--- config.mk ---
export PLATFORM = ihp-sg13g2
export DESIGN_NAME = ysyx_22050598_ifu
export DESIGN_NICKNAME = d
export VERILOG_FILES = /design/src/rtl/ysyx_22050598_ifu.sv
export SDC_FILE = /design/constraint.sdc
export NUM_CORES = 1
export LEC_CHECK = 0
export BUFFER_PORTS_ARGS = -buffer_cell sg13g2_buf_4
export CORE_ASPECT_RATIO = 0.6
export CORE_MARGIN = 20
export CORE_UTILIZATION = 39
export CTS_CLUSTER_SIZE = 7
export DETAILED_ROUTE_END_ITERATION = 16
export PLACE_DENSITY = 0.62
export SYNTH_ARGS = -nofsm -noshare
export SYNTH_HDL_FRONTEND = slang
export SYNTH_SLANG_ARGS = --single-unit
--- constraint.sdc ---
create_clock -name clk -period 10.2 [get_ports clk]
set_input_delay 2.55 -clock clk [delete_from_list [all_inputs] [get_ports clk]]
set_output_delay 2.55 -clock clk [all_outputs]
set_load 0.1 [all_outputs]
--- src/rtl/ysyx_22050598_ifu.sv ---
// Instruction fetch unit: owns the PC, fetches one 32-bit word per request and
// holds {pc, inst} in a single-entry buffer until decode consumes it.
module ysyx_22050598_ifu #(
  parameter logic [63:0] RESET_PC = 64'h0000_0000_8000_0000
) (
  input  logic        clk,
  input  logic        rst,
  output logic        imem_req_valid,
  input  logic        imem_req_ready,
  output logic [63:0] imem_req_addr,
  input  logic        imem_resp_valid,
  input  logic [31:0] imem_resp_data,
  output logic        if_valid,
  input  logic        if_ready,
  output logic [63:0] if_pc,
  output logic [31:0] if_inst,
  input  logic        redir_valid,
  input  logic [63:0] redir_pc,
  input  logic        halt,
  output logic        halted
);

  // Valid/ready: a transfer happens on a rising edge where both valid and
  // ready are high; valid never depends combinationally on ready.
  typedef enum logic [1:0] {
    S_REQ    = 2'd0,
    S_WAIT   = 2'd1,
    S_HOLD   = 2'd2,
    S_HALTED = 2'd3
  } state_e;

  state_e      state_q, state_d;
  logic [63:0] pc_q, pc_d;
  logic [63:0] buf_pc_q, buf_pc_d;
  logic [31:0] buf_inst_q, buf_inst_d;
  logic        drop_q, drop_d;
  logic [63:0] redir_tgt;

  assign redir_tgt = {redir_pc[63:2], 2'b00};

  always_ff @(posedge clk or posedge rst) begin
    if (rst) begin
      state_q    <= S_REQ;
      pc_q       <= RESET_PC;
      buf_pc_q   <= 64'h0;
      buf_inst_q <= 32'h0000_0013;
      drop_q     <= 1'b0;
    end else begin
      state_q    <= state_d;
      pc_q       <= pc_d;
      buf_pc_q   <= buf_pc_d;
      buf_inst_q <= buf_inst_d;
      drop_q     <= drop_d;
    end
  end

  always_comb begin
    state_d    = state_q;
    pc_d       = pc_q;
    buf_pc_d   = buf_pc_q;
    buf_inst_d = buf_inst_q;
    drop_d     = drop_q;
    if (halt) begin
      // A handshake in the same cycle as halt still retires the buffer.
      state_d = S_HALTED;
      drop_d  = 1'b0;
      if (state_q == S_HOLD && if_ready) pc_d = pc_q + 64'd4;
    end else begin
      case (state_q)
        S_REQ: begin
          if (redir_valid) begin
            pc_d = redir_tgt;
            if (imem_req_ready) begin
              drop_d  = 1'b1;
              state_d = S_WAIT;
            end
          end else if (imem_req_ready) begin
            state_d = S_WAIT;
          end
        end
        S_WAIT: begin
          if (redir_valid) begin
            pc_d = redir_tgt;
            if (imem_resp_valid) begin
              drop_d  = 1'b0;
              state_d = S_REQ;
            end else begin
              drop_d = 1'b1;
            end
          end else if (imem_resp_valid) begin
            if (drop_q) begin
              drop_d  = 1'b0;
              state_d = S_REQ;
            end else begin
              buf_pc_d   = pc_q;
              buf_inst_d = imem_resp_data;
              state_d    = S_HOLD;
            end
          end
        end
        S_HOLD: begin
          if (redir_valid) begin
            pc_d    = redir_tgt;
            state_d = S_REQ;
          end else if (if_ready) begin
            pc_d    = pc_q + 64'd4;
            state_d = S_REQ;
          end
        end
        default: begin
          // Any late response is simply ignored here.
          drop_d  = 1'b0;
          state_d = S_HALTED;
        end
      endcase
    end
  end

  always_comb begin
    imem_req_valid = (state_q == S_REQ);
    imem_req_addr  = pc_q;
    if_valid       = (state_q == S_HOLD);
    halted         = (state_q == S_HALTED);
    if_pc          = buf_pc_q;
    if_inst        = buf_inst_q;
  end

endmodule
==> results.yml, run 1 <==
timing:
  drv_fanout: 1
  max_slew_margin: 0.755
  worst_pin_slew_ps: 615
  rsz0062_at_grt: "false"
  final-setup-viol-count: 0
  period_needed_ps: 4070
  slew_viol_final: 0
  fin_skew_ps: 5.82
  period_share: 0.399
  setup_tns_ps: 0
  finalHoldViolations: 0
  max_freq_mhz: 245
power:
  p_leak_nw: 1140
  p_per_area_nw_per_um2: 98.8
  peakVddDrop_mv: 2.88
  finalPower_w: 0.00194
drt:
  first_pass_iters: 4
  vias: 7050
  dr.first_iter.drc_count: 390
  viasPerCell: 6.23
  drc: 0
  routedWlPerCell_um: 34.1
  drt_wl_total_um: 38600
  antenna_left: 0
critical_path:
  cp_max_fo: 8
  crit_end: "imem_req_addr[44]"
  endpoint_kind: "flop"
  rrSetupSlack_ps: 7780
  regToRegStartpoint: "imem_req_addr[2]"
  arrival_ps: 4290
  crit_type: "in -> reg"
  critical_path_required_ps: 10420
  rr_worst_depth: 7
  setup.worst_path.start: "halt"
  cp-start-kind: "primary input"
  rr_endpoint: "imem_req_addr[56]"
cells_and_area:
  mostFrequentLayoutCell: "buf_4"
  area_growth_pct: 38.4
  diodes: 0
  nets: 1235
  nFillCells: 1917
  most-common-layout-cells: "buf_4, dfrbpq_1, buf_1, o21ai_1, mux2_1"
  drive_gt1_frac: 0.275
grt:
  grt_overflow: 0
  grt_pass1_vias: 7577
  antenna_found_initial: 0
  grt_max_degree: 17
  grt.total_usage: 0.0931
  grt_pass1_wl_um: 57600
logic_synthesis:
  synth-simple-area-share: 0.193
  yosysSeqAreaShare: 0.548
  postSynthAreaPerCell_um2: 17.9
  synth_comb_area_leader: "simple AND/OR/NAND/NOR gates"
  ys.flop_type: "dfrbpq_1"
  ys_ff_latch: 159
  yosysWarnings: 1
  synth_xor_area_frac: 0
  synth_compound_area_frac: 0.113
  synth_top_area_frac: 0.548
  synth_top_cells_by_area: "dfrbpq_1, mux2_1, o21ai_1"
  synth_cell_types: 28
  syn_area_um2: 14200
  synth_cells: 795
  synth_top_area_cell: "dfrbpq_1"
  synthMuxAreaShare: 0.0970
clock_network:
  cts_resized: 0
  clk_pin_slew_ps: 30
  cts_max_level: 5
  cts_buffers: 49
  cts_setup_buffers: 0
  insertion_delay_ps: 370
  cts_tree: "built"
  clockBufferDepth: 3
  cts_sinks: 159
  root_buffer: "buf_8"
  postCtsHoldBufs: 0
flow_run:
  maxCapViolations: 0
floorplan:
  dieArea_um2: 53800
  die_h_um: 188
  start_util: 0.402
  rows: 38
  ios: 266
  die_x_um: 286
  n_tap_cell: 0
  core_um2: 35400
place:
  globalplace.congestion: 0.546
  io_buffers: 259
  dp_hpwl_um: 31200
status:
  status: "finished with violations"
  violations: "fanout limit"
hold_path:
  hp-class: "reg -> reg"
  min_path_cells: 2
==> layout make-up <==
class | instances | area, um^2 | share of cell area
Clock inverter | 1 | 5.44 | 0.000277
Sequential cell | 159 | 7790 | 0.396
Tie cell | 4 | 29.0 | 0.00148
Inverter | 32 | 174 | 0.00886
Timing Repair Buffer | 353 | 4440 | 0.226
Multi-Input combinational cell | 533 | 5720 | 0.291
Clock buffer | 49 | 1500 | 0.0765
==> worst max-delay path, stage by stage <==
cell      delay (ps)
buf_4             60
nand2b_1         100
a21oi_1          350
buf_1            250
buf_1            180
buf_1            190
buf_1            200
buf_1            180
nand3b_1         110
o21ai_1           60
a221oi_1          60
==> cells in the mapped netlist, types with 9 or more instances <==
cell type and count:
a21o_1 9, nand2b_1 19, nand4_1 23, nand2_1 60, nor3_1 27, a21oi_1 40
a221oi_1 17, nor4_1 15, a22oi_1 15, nand3_1 38, o21ai_1 79, nand3b_1 12
inv_1 32, and4_1 13, buf_1 67, and3_1 14, mux2_1 76, dfrbpq_1 159
nor2_1 57, and2_1 11
==> state kept, by name, summed over array words and instances (netlist names) <==
register,flops
if_inst,32
state_q,2
if_pc,62
drop_q,1
imem_req_addr,62
==> through the flow <==
step,utilization,worst slack [ps],instance area [um^2],cells,hold slack [ps]
final,0.556,6130,19700,1131,282
after global routing,0.556,5970,19700,1131,307
after CTS,0.556,6130,19700,1131,284
after detailed placement,0.513,5750,18200,1081,276
after global placement,0.513,5760,18200,1081,275
after floorplan,-,4740,14200,798,263
==> worst min path at each step <==
stage          startpoint         end
6_report       if_inst[4]  if_inst[4]
5_1_grt          if_pc[4]    if_pc[4]
3_5_place_dp   if_inst[4]  if_inst[4]
4_1_cts        if_inst[4]  if_inst[4]
2_1_floorplan  if_inst[0]  if_inst[0]
3_3_place_gp   if_inst[1]  if_inst[1]
==> kinds of logic after synthesis <==
family,Yosys count
AND/OR/NAND/NOR,297
AO/OA/AOI/OAI,160
flip-flops,159
buffers and inverters,102
multiplexers,76
other,1
==> metal layers <==
| metal | vias to the layer above | track usage | wire length, um |
|---|---|---|---|
| Metal2 | 3336 | 0.213 | 19400 |
| Metal4 | 0 | 0 | 426 |
| Metal5 | - | 0 | 0 |
| Metal1 | 3623 | - | - |
| Metal3 | 91 | 0.164 | 18700 |
==> power breakdown <==
group	internal, W	switching, W
logic	0.0000922	0.000231
clock network	0.000465	0.000215
registers	0.000899	0.0000390
Note: power is estimated with default switching activity, not from simulation.
==> run 2, diff against run 1 <==
ABC_AREA = 1   (was default)
PLACE_DENSITY = 0.64   (was 0.62)
clock period = 3.4 ns   (was 10.2 ns; I/O delays follow)
==> run 2 against run 1 <==
Effect of this change: the flow still finishes with violations (fanout limit); clock power rose to 3.0 times the previous value; synthesized cell count up 8.9%; design area up 0.29%; count of clock-buffer cells in the layout unchanged; largest cell class unchanged.
==> results.yml, run 2 <==
cells_and_area:
  final_util: 0.560
  most-common-layout-cells: "buf_4, o21ai_1, dfrbpq_1, nand2_1, inv_1"
  drive_gt1_frac: 0.271
  nets: 1327
  mostFrequentLayoutCell: "buf_4"
  nFillCells: 1893
  area_growth_pct: 39.8
  ff_latch_area_um2: 7790
  diodes: 0
  multi_input_area_um2: 5360
  fin_cells: 1223
clock_network:
  insertion_delay_ps: 370
  root_buffer: "buf_8"
  clockBufferDepth: 3
  cts_setup_buffers: 0
  cts_resized: 0
  cts_tree: "built"
  cts_max_level: 5
  clk_pin_slew_ps: 30
  cts_sinks: 159
  postCtsHoldBufs: 0
  cts_buffers: 49
power:
  peakVddDrop_mv: 12.5
  p_per_area_nw_per_um2: 593
  finalPower_w: 0.0117
  p_leak_nw: 1130
logic_synthesis:
  postSynthAreaPerCell_um2: 16.3
  synth_cell_types: 28
  yosysWarnings: 1
  yosysSeqAreaShare: 0.552
  ys.flop_type: "dfrbpq_1"
  synth_top_area_frac: 0.552
  ys_top_cells_by_count: "o21ai_1, dfrbpq_1, nand2_1, inv_1, buf_1"
  syn_area_um2: 14100
  synth_cells: 866
  synth_top_area_cell: "dfrbpq_1"
  yosysMostFrequentCell: "o21ai_1"
  synth_top_cells_by_area: "dfrbpq_1, o21ai_1, nand2_1"
  ys_ff_latch: 159
critical_path:
  critical_path_required_ps: 3650
  cp-start-kind: "flop"
  arrival_ps: 2890
  endpoint_kind: "flop"
  cp_max_fo: 7
  crit_type: "reg -> reg"
status:
  status: "finished with violations"
  violations: "fanout limit"
timing:
  finalHoldViolations: 0
  slew_viol_final: 0
  drv_fanout: 1
  setup_tns_ps: 0
  rsz0062_at_grt: "false"
  worst_pin_slew_ps: 477
  period_share: 0.776
  fin_skew_ps: 7.07
  period_needed_ps: 2640
  max_slew_margin: 0.810
  max_freq_mhz: 379
  final-setup-viol-count: 0
drt:
  antenna_left: 0
  dr.first_iter.drc_count: 229
  first_pass_iters: 4
  vias: 6997
  drc: 0
  routedWlPerCell_um: 30.3
  viasPerCell: 5.72
  drt_wl_total_um: 37100
grt:
  grt_pass1_vias: 7543
  grt_overflow: 0
  grt_max_degree: 17
  grt.total_usage: 0.0906
  antenna_found_initial: 0
  grt_pass1_wl_um: 55400
floorplan:
  die_h_um: 187
  n_tap_cell: 0
  dieArea_um2: 53500
  core_um2: 35200
  start_util: 0.400
  rows: 38
  die_x_um: 285
  ios: 266
place:
  globalplace.congestion: 0.553
  dp.cells: 1173
  dp_hpwl_um: 30100
  io_buffers: 259
flow_run:
  maxCapViolations: 0
hold_path:
  hp-class: "reg -> reg"
run 2: cell count changes in the layout (fill, tap and decap cells not counted), sizes merged, moves of 16 or more:
cell	delta
xnor2	+25
inv	+71
o21ai	+86
a21o	+16
mux2	-46
nor2	-29
a221oi	-17
nand2	+88
run 2: path summary, 6_finish.rpt:
check	depth (start not counted)	end	from	slack [ps]
min in group asynchronous	2	if_inst[29]	rst	720
worst max-delay path	13	imem_req_addr[51]	imem_req_addr[3]	760
worst min-delay path	2	if_pc[15]	if_pc[15]	290
max in group asynchronous	6	if_pc[17]	rst	1790
worst min register to register	2	if_pc[15]	if_pc[15]	290
worst max register to register	13	imem_req_addr[51]	imem_req_addr[3]	760
run 2: through the flow:
step	area [um^2]	setup WS, ps	hold slack [ps]
2_1_floorplan	14100	963	268
3_3_place_gp	18200	758	282
3_5_place_dp	18200	788	285
4_1_cts	19700	769	293
5_1_grt	19700	470	303
6_report	19700	761	289
run 2: metal layers:
| layer | wire, um | share of wire | up-vias | track usage |
|---|---|---|---|---|
| Metal5 | 0 | 0 | - | 0 |
| Metal4 | 245 | 0.0066 | 0 | 0 |
| Metal3 | 18100 | 0.49 | 55 | 0.162 |
| Metal2 | 18800 | 0.51 | 3219 | 0.204 |
| Metal1 | - | - | 3723 | - |
run 2: final cells by class:
class	instances	area share
flip-flops and latches	159	0.395
multi-input cells	553	0.272
repair buffers	354	0.226
clock buffers	49	0.0763
inverters	103	0.0286
tie cells	4	0.00147
clock inverters	1	0.000276
run 2: where the power goes:
part	total (W)	internal, W	switching, W
Combinational	0.00549	0.00143	0.00406
Clock	0.00205	0.00140	0.000655
Sequential	0.00415	0.00373	0.000419
Total	0.0117	0.00656	0.00513
run 2: critical path, cell delays in order, from the launching register on:
cell and delay (ps):
dfrbpq_1 210, nand3_1 170, nor3_2 120, nand4_1 210, nor3_2 180, nand4_1 450
nor3_2 270, nand4_1 280, nor3_2 270, nand2_1 120, nand2_1 60, nand3_1 70
nand2b_1 50, o21ai_1 40
run 2: logic make-up (layout without fill, tap and decap cells):
kind of cell              count (synthesis)  count (layout)  share of synthesized area
other                                     1               4                   0.000515
muxes                                    30              30                     0.0386
buffers and inverters                   153             507                     0.0668
xor gates and xnor gates                 25              25                     0.0257
and+or+nand+nor                         262             262                      0.156
DFF                                     159             159                      0.552
AOI/OAI and AO/OA                       236             236                      0.160
